**src/rtl/bp_pkg.sv**
```systemverilog
// rtl/bp_pkg.sv - shared branch-predictor encodings and default widths
package bp_pkg;

  localparam int DEF_PC_W  = 32;
  localparam int DEF_IDX_W = 6;

  typedef logic [1:0] ctr_t;

  // Two-bit saturating counter states; MSB is the predicted direction.
  localparam ctr_t SNT = 2'b00;
  localparam ctr_t WNT = 2'b01;
  localparam ctr_t WT  = 2'b10;
  localparam ctr_t ST  = 2'b11;

  localparam ctr_t CTR_RESET = WNT;

endpackage

```
**src/rtl/pht_ctr_update.sv**
```systemverilog
// rtl/pht_ctr_update.sv - two-bit saturating counter next-value function
module pht_ctr_update
  import bp_pkg::*;
(
  input  logic [1:0] ctr,
  input  logic       taken,
  output logic [1:0] ctr_next
);

  // Step toward the observed outcome, sticking at the strong states.
  always_comb begin
    ctr_next = ctr;
    if (taken) begin
      if (ctr != ST) ctr_next = ctr + 2'd1;
    end else begin
      if (ctr != SNT) ctr_next = ctr - 2'd1;
    end
  end

endmodule

```
**src/rtl/gshare_pht.sv**
```systemverilog
// rtl/gshare_pht.sv - gshare direction predictor with speculative GHR
module gshare_pht
  import bp_pkg::*;
#(
  parameter int PC_W  = DEF_PC_W,
  parameter int IDX_W = DEF_IDX_W
) (
  input  logic             clk,
  input  logic             rstn,
  input  logic             pred_valid,
  input  logic [PC_W-1:0]  pred_pc,
  output logic             pred_resp_valid,
  output logic             pred_taken,
  output logic [IDX_W-1:0] pred_ghr,
  input  logic             upd_valid,
  input  logic [PC_W-1:0]  upd_pc,
  input  logic [IDX_W-1:0] upd_ghr,
  input  logic             upd_taken,
  input  logic             upd_mispredict
);

  localparam int DEPTH = 1 << IDX_W;

  logic [1:0]       ctr_q [DEPTH];
  logic [1:0]       ctr_d [DEPTH];
  logic [IDX_W-1:0] ghr_q, ghr_d;
  logic             resp_valid_q, resp_valid_d;
  logic             taken_q, taken_d;
  logic [IDX_W-1:0] snap_q, snap_d;

  logic [IDX_W-1:0] pred_idx, upd_idx;
  logic [1:0]       upd_ctr_next;
  logic [1:0]       pred_ctr;
  logic             pred_bit;
  logic             repair;
  logic             accept;

  // Word-aligned PC bits above the index are not hashed.
  logic unused_pc_bits;
  assign unused_pc_bits = ^{pred_pc[PC_W-1:IDX_W+2], pred_pc[1:0],
                            upd_pc[PC_W-1:IDX_W+2], upd_pc[1:0]};

  assign pred_idx = pred_pc[IDX_W+1:2] ^ ghr_q;
  assign upd_idx  = upd_pc[IDX_W+1:2] ^ upd_ghr;
  assign repair   = upd_valid & upd_mispredict;
  assign accept   = pred_valid & ~repair;

  pht_ctr_update u_upd (
    .ctr      (ctr_q[upd_idx]),
    .taken    (upd_taken),
    .ctr_next (upd_ctr_next)
  );

  // Prediction sees the counter as it will be after this cycle's training.
  always_comb begin
    pred_ctr = ctr_q[pred_idx];
    if (upd_valid && (upd_idx == pred_idx)) pred_ctr = upd_ctr_next;
  end

  assign pred_bit = pred_ctr[1];

  // Next-state: table training, GHR repair/shift, response registers.
  always_comb begin
    ctr_d = ctr_q;
    if (upd_valid) ctr_d[upd_idx] = upd_ctr_next;

    ghr_d = ghr_q;
    if (repair)      ghr_d = {upd_ghr[IDX_W-2:0], upd_taken};
    else if (accept) ghr_d = {ghr_q[IDX_W-2:0], pred_bit};

    resp_valid_d = accept;
    taken_d      = accept ? pred_bit : taken_q;
    snap_d       = accept ? ghr_q    : snap_q;
  end

  // State registers; table comes out of reset weakly not-taken.
  always_ff @(posedge clk or negedge rstn) begin
    if (!rstn) begin
      for (int i = 0; i < DEPTH; i++) ctr_q[i] <= CTR_RESET;
      ghr_q        <= '0;
      resp_valid_q <= 1'b0;
      taken_q      <= 1'b0;
      snap_q       <= '0;
    end else begin
      ctr_q        <= ctr_d;
      ghr_q        <= ghr_d;
      resp_valid_q <= resp_valid_d;
      taken_q      <= taken_d;
      snap_q       <= snap_d;
    end
  end

  assign pred_resp_valid = resp_valid_q;
  assign pred_taken      = taken_q;
  assign pred_ghr        = snap_q;

endmodule

```
**config.mk**
```make
export PLATFORM = asap7
export DESIGN_NAME = gshare_pht
export DESIGN_NICKNAME = d
export VERILOG_FILES = /design/src/rtl/bp_pkg.sv /design/src/rtl/pht_ctr_update.sv /design/src/rtl/gshare_pht.sv
export SDC_FILE = /design/constraint.sdc
export NUM_CORES = 1
export LEC_CHECK = 0
export BUFFER_PORTS_ARGS = -buffer_cell BUFx2_ASAP7_75t_R
export CAP_MARGIN = 30
export CORE_ASPECT_RATIO = 1.1
export CORE_MARGIN = 1.2
export CORE_UTILIZATION = 54
export CORNER = TC
export DETAILED_ROUTE_END_ITERATION = 12
export GPL_TIMING_DRIVEN = 1
export HOLD_SLACK_MARGIN = 3.0
export PLACE_DENSITY = 0.73
export SETUP_SLACK_MARGIN = 50.0
export SLEW_MARGIN = 25
export SYNTH_ARGS = -nofsm -noshare
export SYNTH_HDL_FRONTEND = slang
export SYNTH_SLANG_ARGS = --single-unit
```
**constraint.sdc**
```tcl
# times in ps, capacitances in fF
create_clock -name clk -period 960 [get_ports clk]
set_input_delay 192 -clock clk [delete_from_list [all_inputs] [get_ports clk]]
set_output_delay 192 -clock clk [all_outputs]
set_load 1 [all_outputs]
```
==> results.toml, run 1 <==
[cts]
cts_num_sinks = 142
hold_buffers = 0
htreeDepth = 4
post-cts-setup-buffers = 0
cts_buffers = 17
cts_tree = "done"
clk_latency_ps = 86
ctsResizeCount = 0
clkTransAtPathRegs_ps = 15
cts_max_path_buffers = 2
ctsRootBufferMaster = "BUFx4"

[timing]
fin_crit_sh_pct = 69.7
holdWs_ps = 58.9
skew_ps = 6.03
tightest_slew_ps = 234
setup_viol = 0
tns_ps = 0
fmax_mhz = 1490
rsz0062_at_grt = "false"
final_hold_viol_count = 0
min_period_ps = 669
slew_viol_final = 0
slew_headroom_pct = 27.0

[logic_synthesis]
yosysTopAreaCell = "DFFASRHQNx1"
synth_most_common_cell = "AND2x2"
yosys-top-cells-count = "155 x AND2x2, 142 x DFFASRHQNx1, 115 x AO21x1"
syn-cell-area_um2 = 132
synth_ff_type = "DFFASRHQNx1"
syn_avg_cell_area_um2 = 0.141
syn_inst = 936
synth-seq-cells = 142
ys_seq_area_share_pct = 40.9
ys_warn_count = 1
synth.distinct_cells = 32
ys_async_sr_fraction_pct = 100
synth.area.top_cells = "DFFASRHQNx1 41%, AND2x2 10%, AO21x1 7.6%, AOI21x1 6.1%, OAI21x1 5.8%"
netlist.area_leader.share_pct = 40.9

[critical_path]
critPathRequiredTime_ps = 1032
crit_path_cell_trace = "BUFx2 > XNOR2x1 > BUFx3 > AND2x2 > OA33x2 > AO21x1 > AND4x1 > AND4x2 > MAJx2 > BUFx6f > AND3x1 > AOI21x1"
reg2reg_slack_ps = 521
cp_slowest_cell = "MAJx2"
reg2reg_from = "ctr_q[125]$_DFFE_PN0P_"
arrival_ps = 741
critPathLaunch = "upd_ghr[0]"
cpPeakStageDelay_ps = 94
reg2reg_to = "ctr_q[109]$_DFFE_PN0P_"
critPathBufInv = 3
rr_worst_depth = 9
cp_max_fo = 40
crit_family = "buffers and inverters"
crit_path_end_kind = "register"
path_class = "input port to register"
startpoint_type = "input port"

[hold_path]
hold_class = "register to register"
hold_end = "pred_taken$_DFFE_PN0P_"
hold_depth = 1
hold_start = "pred_taken$_DFFE_PN0P_"

[place]
routabilityCongestion = 0.593
portBuffers = 31
place_hpwl_um = 1870

[routing]
viasPerCell = 7.94
post_drt_wl_per_cell_um = 2.47
first_pass_iters = 4
drt_iter0_drc = 274
wl_um = 2960
vias = 9512
ant_nets = 0
drc = 0

[floorplanning]
die_h_um = 18.8
num_io_pins = 84
dieArea_um2 = 324
die_x_um = 17.3
core_area_um2 = 240
row_count = 60
start_util_pct = 54.9

[power_and_ir_drop]
ir_worst_vdd_v = 0.00194
powerDensity_nw_per_um2 = 5150
leakage_nw = 106

[global_route]
overflow = 0
grt_pass1_vias = 8473
grt_pass1_wl_um = 4570
grt_max_degree = 92
track_usage_pct = 11.2

[run_status]
outcome = "completed"

[layout]
drive_above_1_share_pct = 31.2
multi_input_area_um2 = 69.8
diodes = 0
area_growth_pct = 9.27
seqCellArea_um2 = 53.8
fill_cells = 1296
nNetsFinal = 1142

[run]
maxCapViolations = 0
[per-layer routing]
metal | GRT usage, % | wire [um] | vias to the layer above
M2 | 25.9 | 1030 | 5421
M5 | 2.04 | 46 | 0
M6 | 0 | 0 | 0
M4 | 2.08 | 338 | 52
M3 | 24.2 | 1550 | 660
M7 | 0 | 0 | -
M1 | - | - | 3379
[placed cells by master, fill, tap and decap left out, types with 11 or more instances in the layout]
master,count
TIEHIx1,142
OR2x2,11
AO21x1,115
NAND2x1,76
XNOR2x2,15
BUFx10,18
AND2x2,155
AND3x1,80
AOI21x1,69
OAI21x1,65
OA211x2,21
INVx1,29
BUFx2,33
OA33x2,31
DFFASRHQNx1,142
[how the worst max path moves through the flow]
stage | to | cells after the start
final | ctr_q[87]$_DFFE_PN0P_ | 12
after global routing | ctr_q[81]$_DFFE_PN0P_ | 12
after CTS | ctr_q[43]$_DFFE_PN0P_ | 12
after detailed placement | ctr_q[43]$_DFFE_PN0P_ | 12
after floorplan | ctr_q[63]$_DFFE_PN0P_ | 13
after global placement | ctr_q[85]$_DFFE_PN0P_ | 12
[area by class of cell]
type | count | share of cell area (%)
Clock buffer | 22 | 2.76
Multi-Input combinational cell | 687 | 48.5
Clock inverter | 9 | 0.517
Inverter | 29 | 0.882
Tap cell | 120 | 2.43
Sequential cell | 142 | 37.4
Tie cell | 142 | 4.32
Timing Repair Buffer | 47 | 3.11
[kinds of logic (layout without fill, tap and decap cells)]
group	Yosys count	count (layout)	synth area share, %
simple gates	336	336	22.4
compound gates	322	322	27.1
flops	142	142	40.9
buf+inv	106	107	6.03
xor+xnor	27	27	3.31
fa+ha+maj	2	2	0.199
other cells	1	142	0.0332
[sequential cells by signal, indices dropped and copies added, names as in the netlist]
| name | cells |
|---|---|
| ghr_q | 6 |
| ctr_q | 128 |
| pred_ghr | 6 |
| pred_resp_valid | 1 |
| pred_taken | 1 |
[metrics by stage]
step           setup WS [ps]  instances  utilization (%)  instance area, um^2  power [W]
2_1_floorplan            440       1077                -                  138   0.000553
3_3_place_gp             225       1158             57.4                  138   0.000578
3_5_place_dp             224       1160             57.5                  138   0.000581
4_1_cts                  306       1191             59.5                  143   0.000738
5_1_grt                  284       1198             60.0                  144   0.000761
6_report                 291       1198             60.0                  144   0.000740
[power breakdown]
part	switching [W]	leakage [nW]	internal, W
clock network	0.0000716	6.63	0.0000877
registers	0.0000446	27.8	0.000260
logic	0.000141	71.6	0.000136
[worst register-to-register path, stage delays in order (launching register included)]
cell         delay, ps
DFFASRHQNx1         69
AND2x2              30
OA33x2              40
OA211x2             39
OA21x2              25
AND4x2              23
MAJx2               84
BUFx6f              66
AND3x1              29
AOI21x1             14
No activity file was read; power rests on OpenSTA's default activity.
==> run 2, diff against run 1 <==
PLACE_DENSITY = 0.76   (was 0.73)
clock period = 580 ps   (was 960 ps; I/O delays follow)
==> results.toml, run 2 (synthesized netlist as in run 1, its figures left out) <==
[place]
dpl.cell_count = 1180
routabilityCongestion = 0.588
place_hpwl_um = 1920
post-place-ws_ps = 44.1
portBuffers = 31

[global_route]
grt_pass1_wl_um = 4470
track_usage_pct = 10.9
overflow = 0
grt_pass1_vias = 8459
grt_max_degree = 57

[timing]
setup_viol = 0
holdWs_ps = 44.5
fmax_mhz = 2180
final_hold_viol_count = 0
rsz0062_at_grt = "false"
tns_ps = 0
slew_headroom_pct = 30.1
min_period_ps = 458
fin_crit_sh_pct = 79.0
skew_ps = 8.06
setup_ws_ps = 122
slew_viol_final = 0
tightest_slew_ps = 224

[cts]
clk_latency_ps = 87
post-cts-setup-buffers = 0
cts_buffers = 17
ctsResizeCount = 0
hold_buffers = 0
cts_max_path_buffers = 2
htreeDepth = 4
clkTransAtPathRegs_ps = 16
cts_tree = "done"
cts_num_sinks = 142
ctsRootBufferMaster = "BUFx4"

[critical_path]
rr_worst_depth = 9
startpoint_type = "input port"
arrival_ps = 529
crit_path_end_kind = "register"
reg2reg_to = "pred_taken$_DFFE_PN0P_"
reg2reg_from = "ghr_q[0]$_DFFE_PN0P_"
cp_max_fo = 33
reg2reg_slack_ps = 150
path_class = "input port to register"
critPathLaunch = "upd_ghr[1]"
critPathRequiredTime_ps = 651
setup.worst_path.end = "ghr_q[0]$_DFFE_PN0P_"

[power_and_ir_drop]
powerDensity_nw_per_um2 = 8480
ir_worst_vdd_v = 0.00312
leakage_nw = 107

[routing]
post_drt_wl_per_cell_um = 2.38
wl_um = 2880
first_pass_iters = 4
ant_nets = 0
drt_iter0_drc = 299
viasPerCell = 7.83
drc = 0
vias = 9463

[hold_path]
hold_class = "input port to asynchronous set/reset pin"

[floorplanning]
row_count = 60
die_x_um = 17.3
core_area_um2 = 240
die_h_um = 18.8
num_io_pins = 84
start_util_pct = 54.9
dieArea_um2 = 324

[layout]
final_cell_mix = "155 x AND2x2, 142 x DFFASRHQNx1, 142 x TIEHIx1"
drive_above_1_share_pct = 31.9
largest_reg_flops = 128
post-route-util_pct = 60.3
final_cells = 1209
diodes = 0
final_common_cell = "AND2x2"
area_growth_pct = 9.80
largest-register = "ctr_q"
nNetsFinal = 1155

[run]
maxCapViolations = 0

[run_status]
outcome = "completed"
run 2: cell count changes in the layout (fill, tap and decap cells not counted), sizes merged:
cell / previous run / this run
BUF: 69 / 80
run 2: layer usage:
layer / wire (um) / GRT usage, % / up-vias
M1: - / - / 3402
M5: 47 / 2.08 / 0
M7: 0 / 0 / -
M6: 0 / 0 / 0
M3: 1470 / 22.9 / 692
M4: 352 / 2.25 / 49
M2: 1010 / 25.9 / 5320
run 2: cell type report:
cell class                 count  area [um^2]
clock buffer                  20         3.82
tie                          142         6.21
sequential                   142         53.8
inverter                      29         1.27
timing repair buffer          60         5.29
fill                        1272         95.3
clock inverter                 9        0.773
multi-input combinational    687         69.8
tap                          120         3.50
run 2: worst max-delay path, cell delays in order:
cell and delay, ps:
BUFx2 19, XNOR2x1 32, NAND2x1 81, OA33x2 51, AO21x1 26, AND4x1 35
AND4x2 39, MAJx2 32, BUFx6f 32, OA211x2 41, NOR2x1 13
run 2: worst min-delay path by stage:
stage	slack, ps	cells after the start	to
after floorplan	56	1	pred_taken$_DFFE_PN0P_
after global placement	59	1	pred_taken$_DFFE_PN0P_
after detailed placement	59	1	pred_taken$_DFFE_PN0P_
after CTS	49	1	ctr_q[67]$_DFFE_PN0P_
after global routing	43	1	ctr_q[67]$_DFFE_PN0P_
final	44	1	ctr_q[67]$_DFFE_PN0P_
run 2: where the power goes:
| part | leakage, nW | total [W] | switching, W | internal [W] |
|---|---|---|---|---|
| sequential | 27.8 | 0.000505 | 0.0000747 | 0.000430 |
| combinational | 72.3 | 0.000461 | 0.000232 | 0.000229 |
| clock | 6.54 | 0.000259 | 0.000117 | 0.000142 |
run 2: stage by stage:
stage | cell area (um^2) | power, W
after floorplan | 138 | 0.000916
after global placement | 140 | 0.000964
after detailed placement | 140 | 0.000969
after CTS | 144 | 0.00122
after global routing | 144 | 0.00126
final | 144 | 0.00122
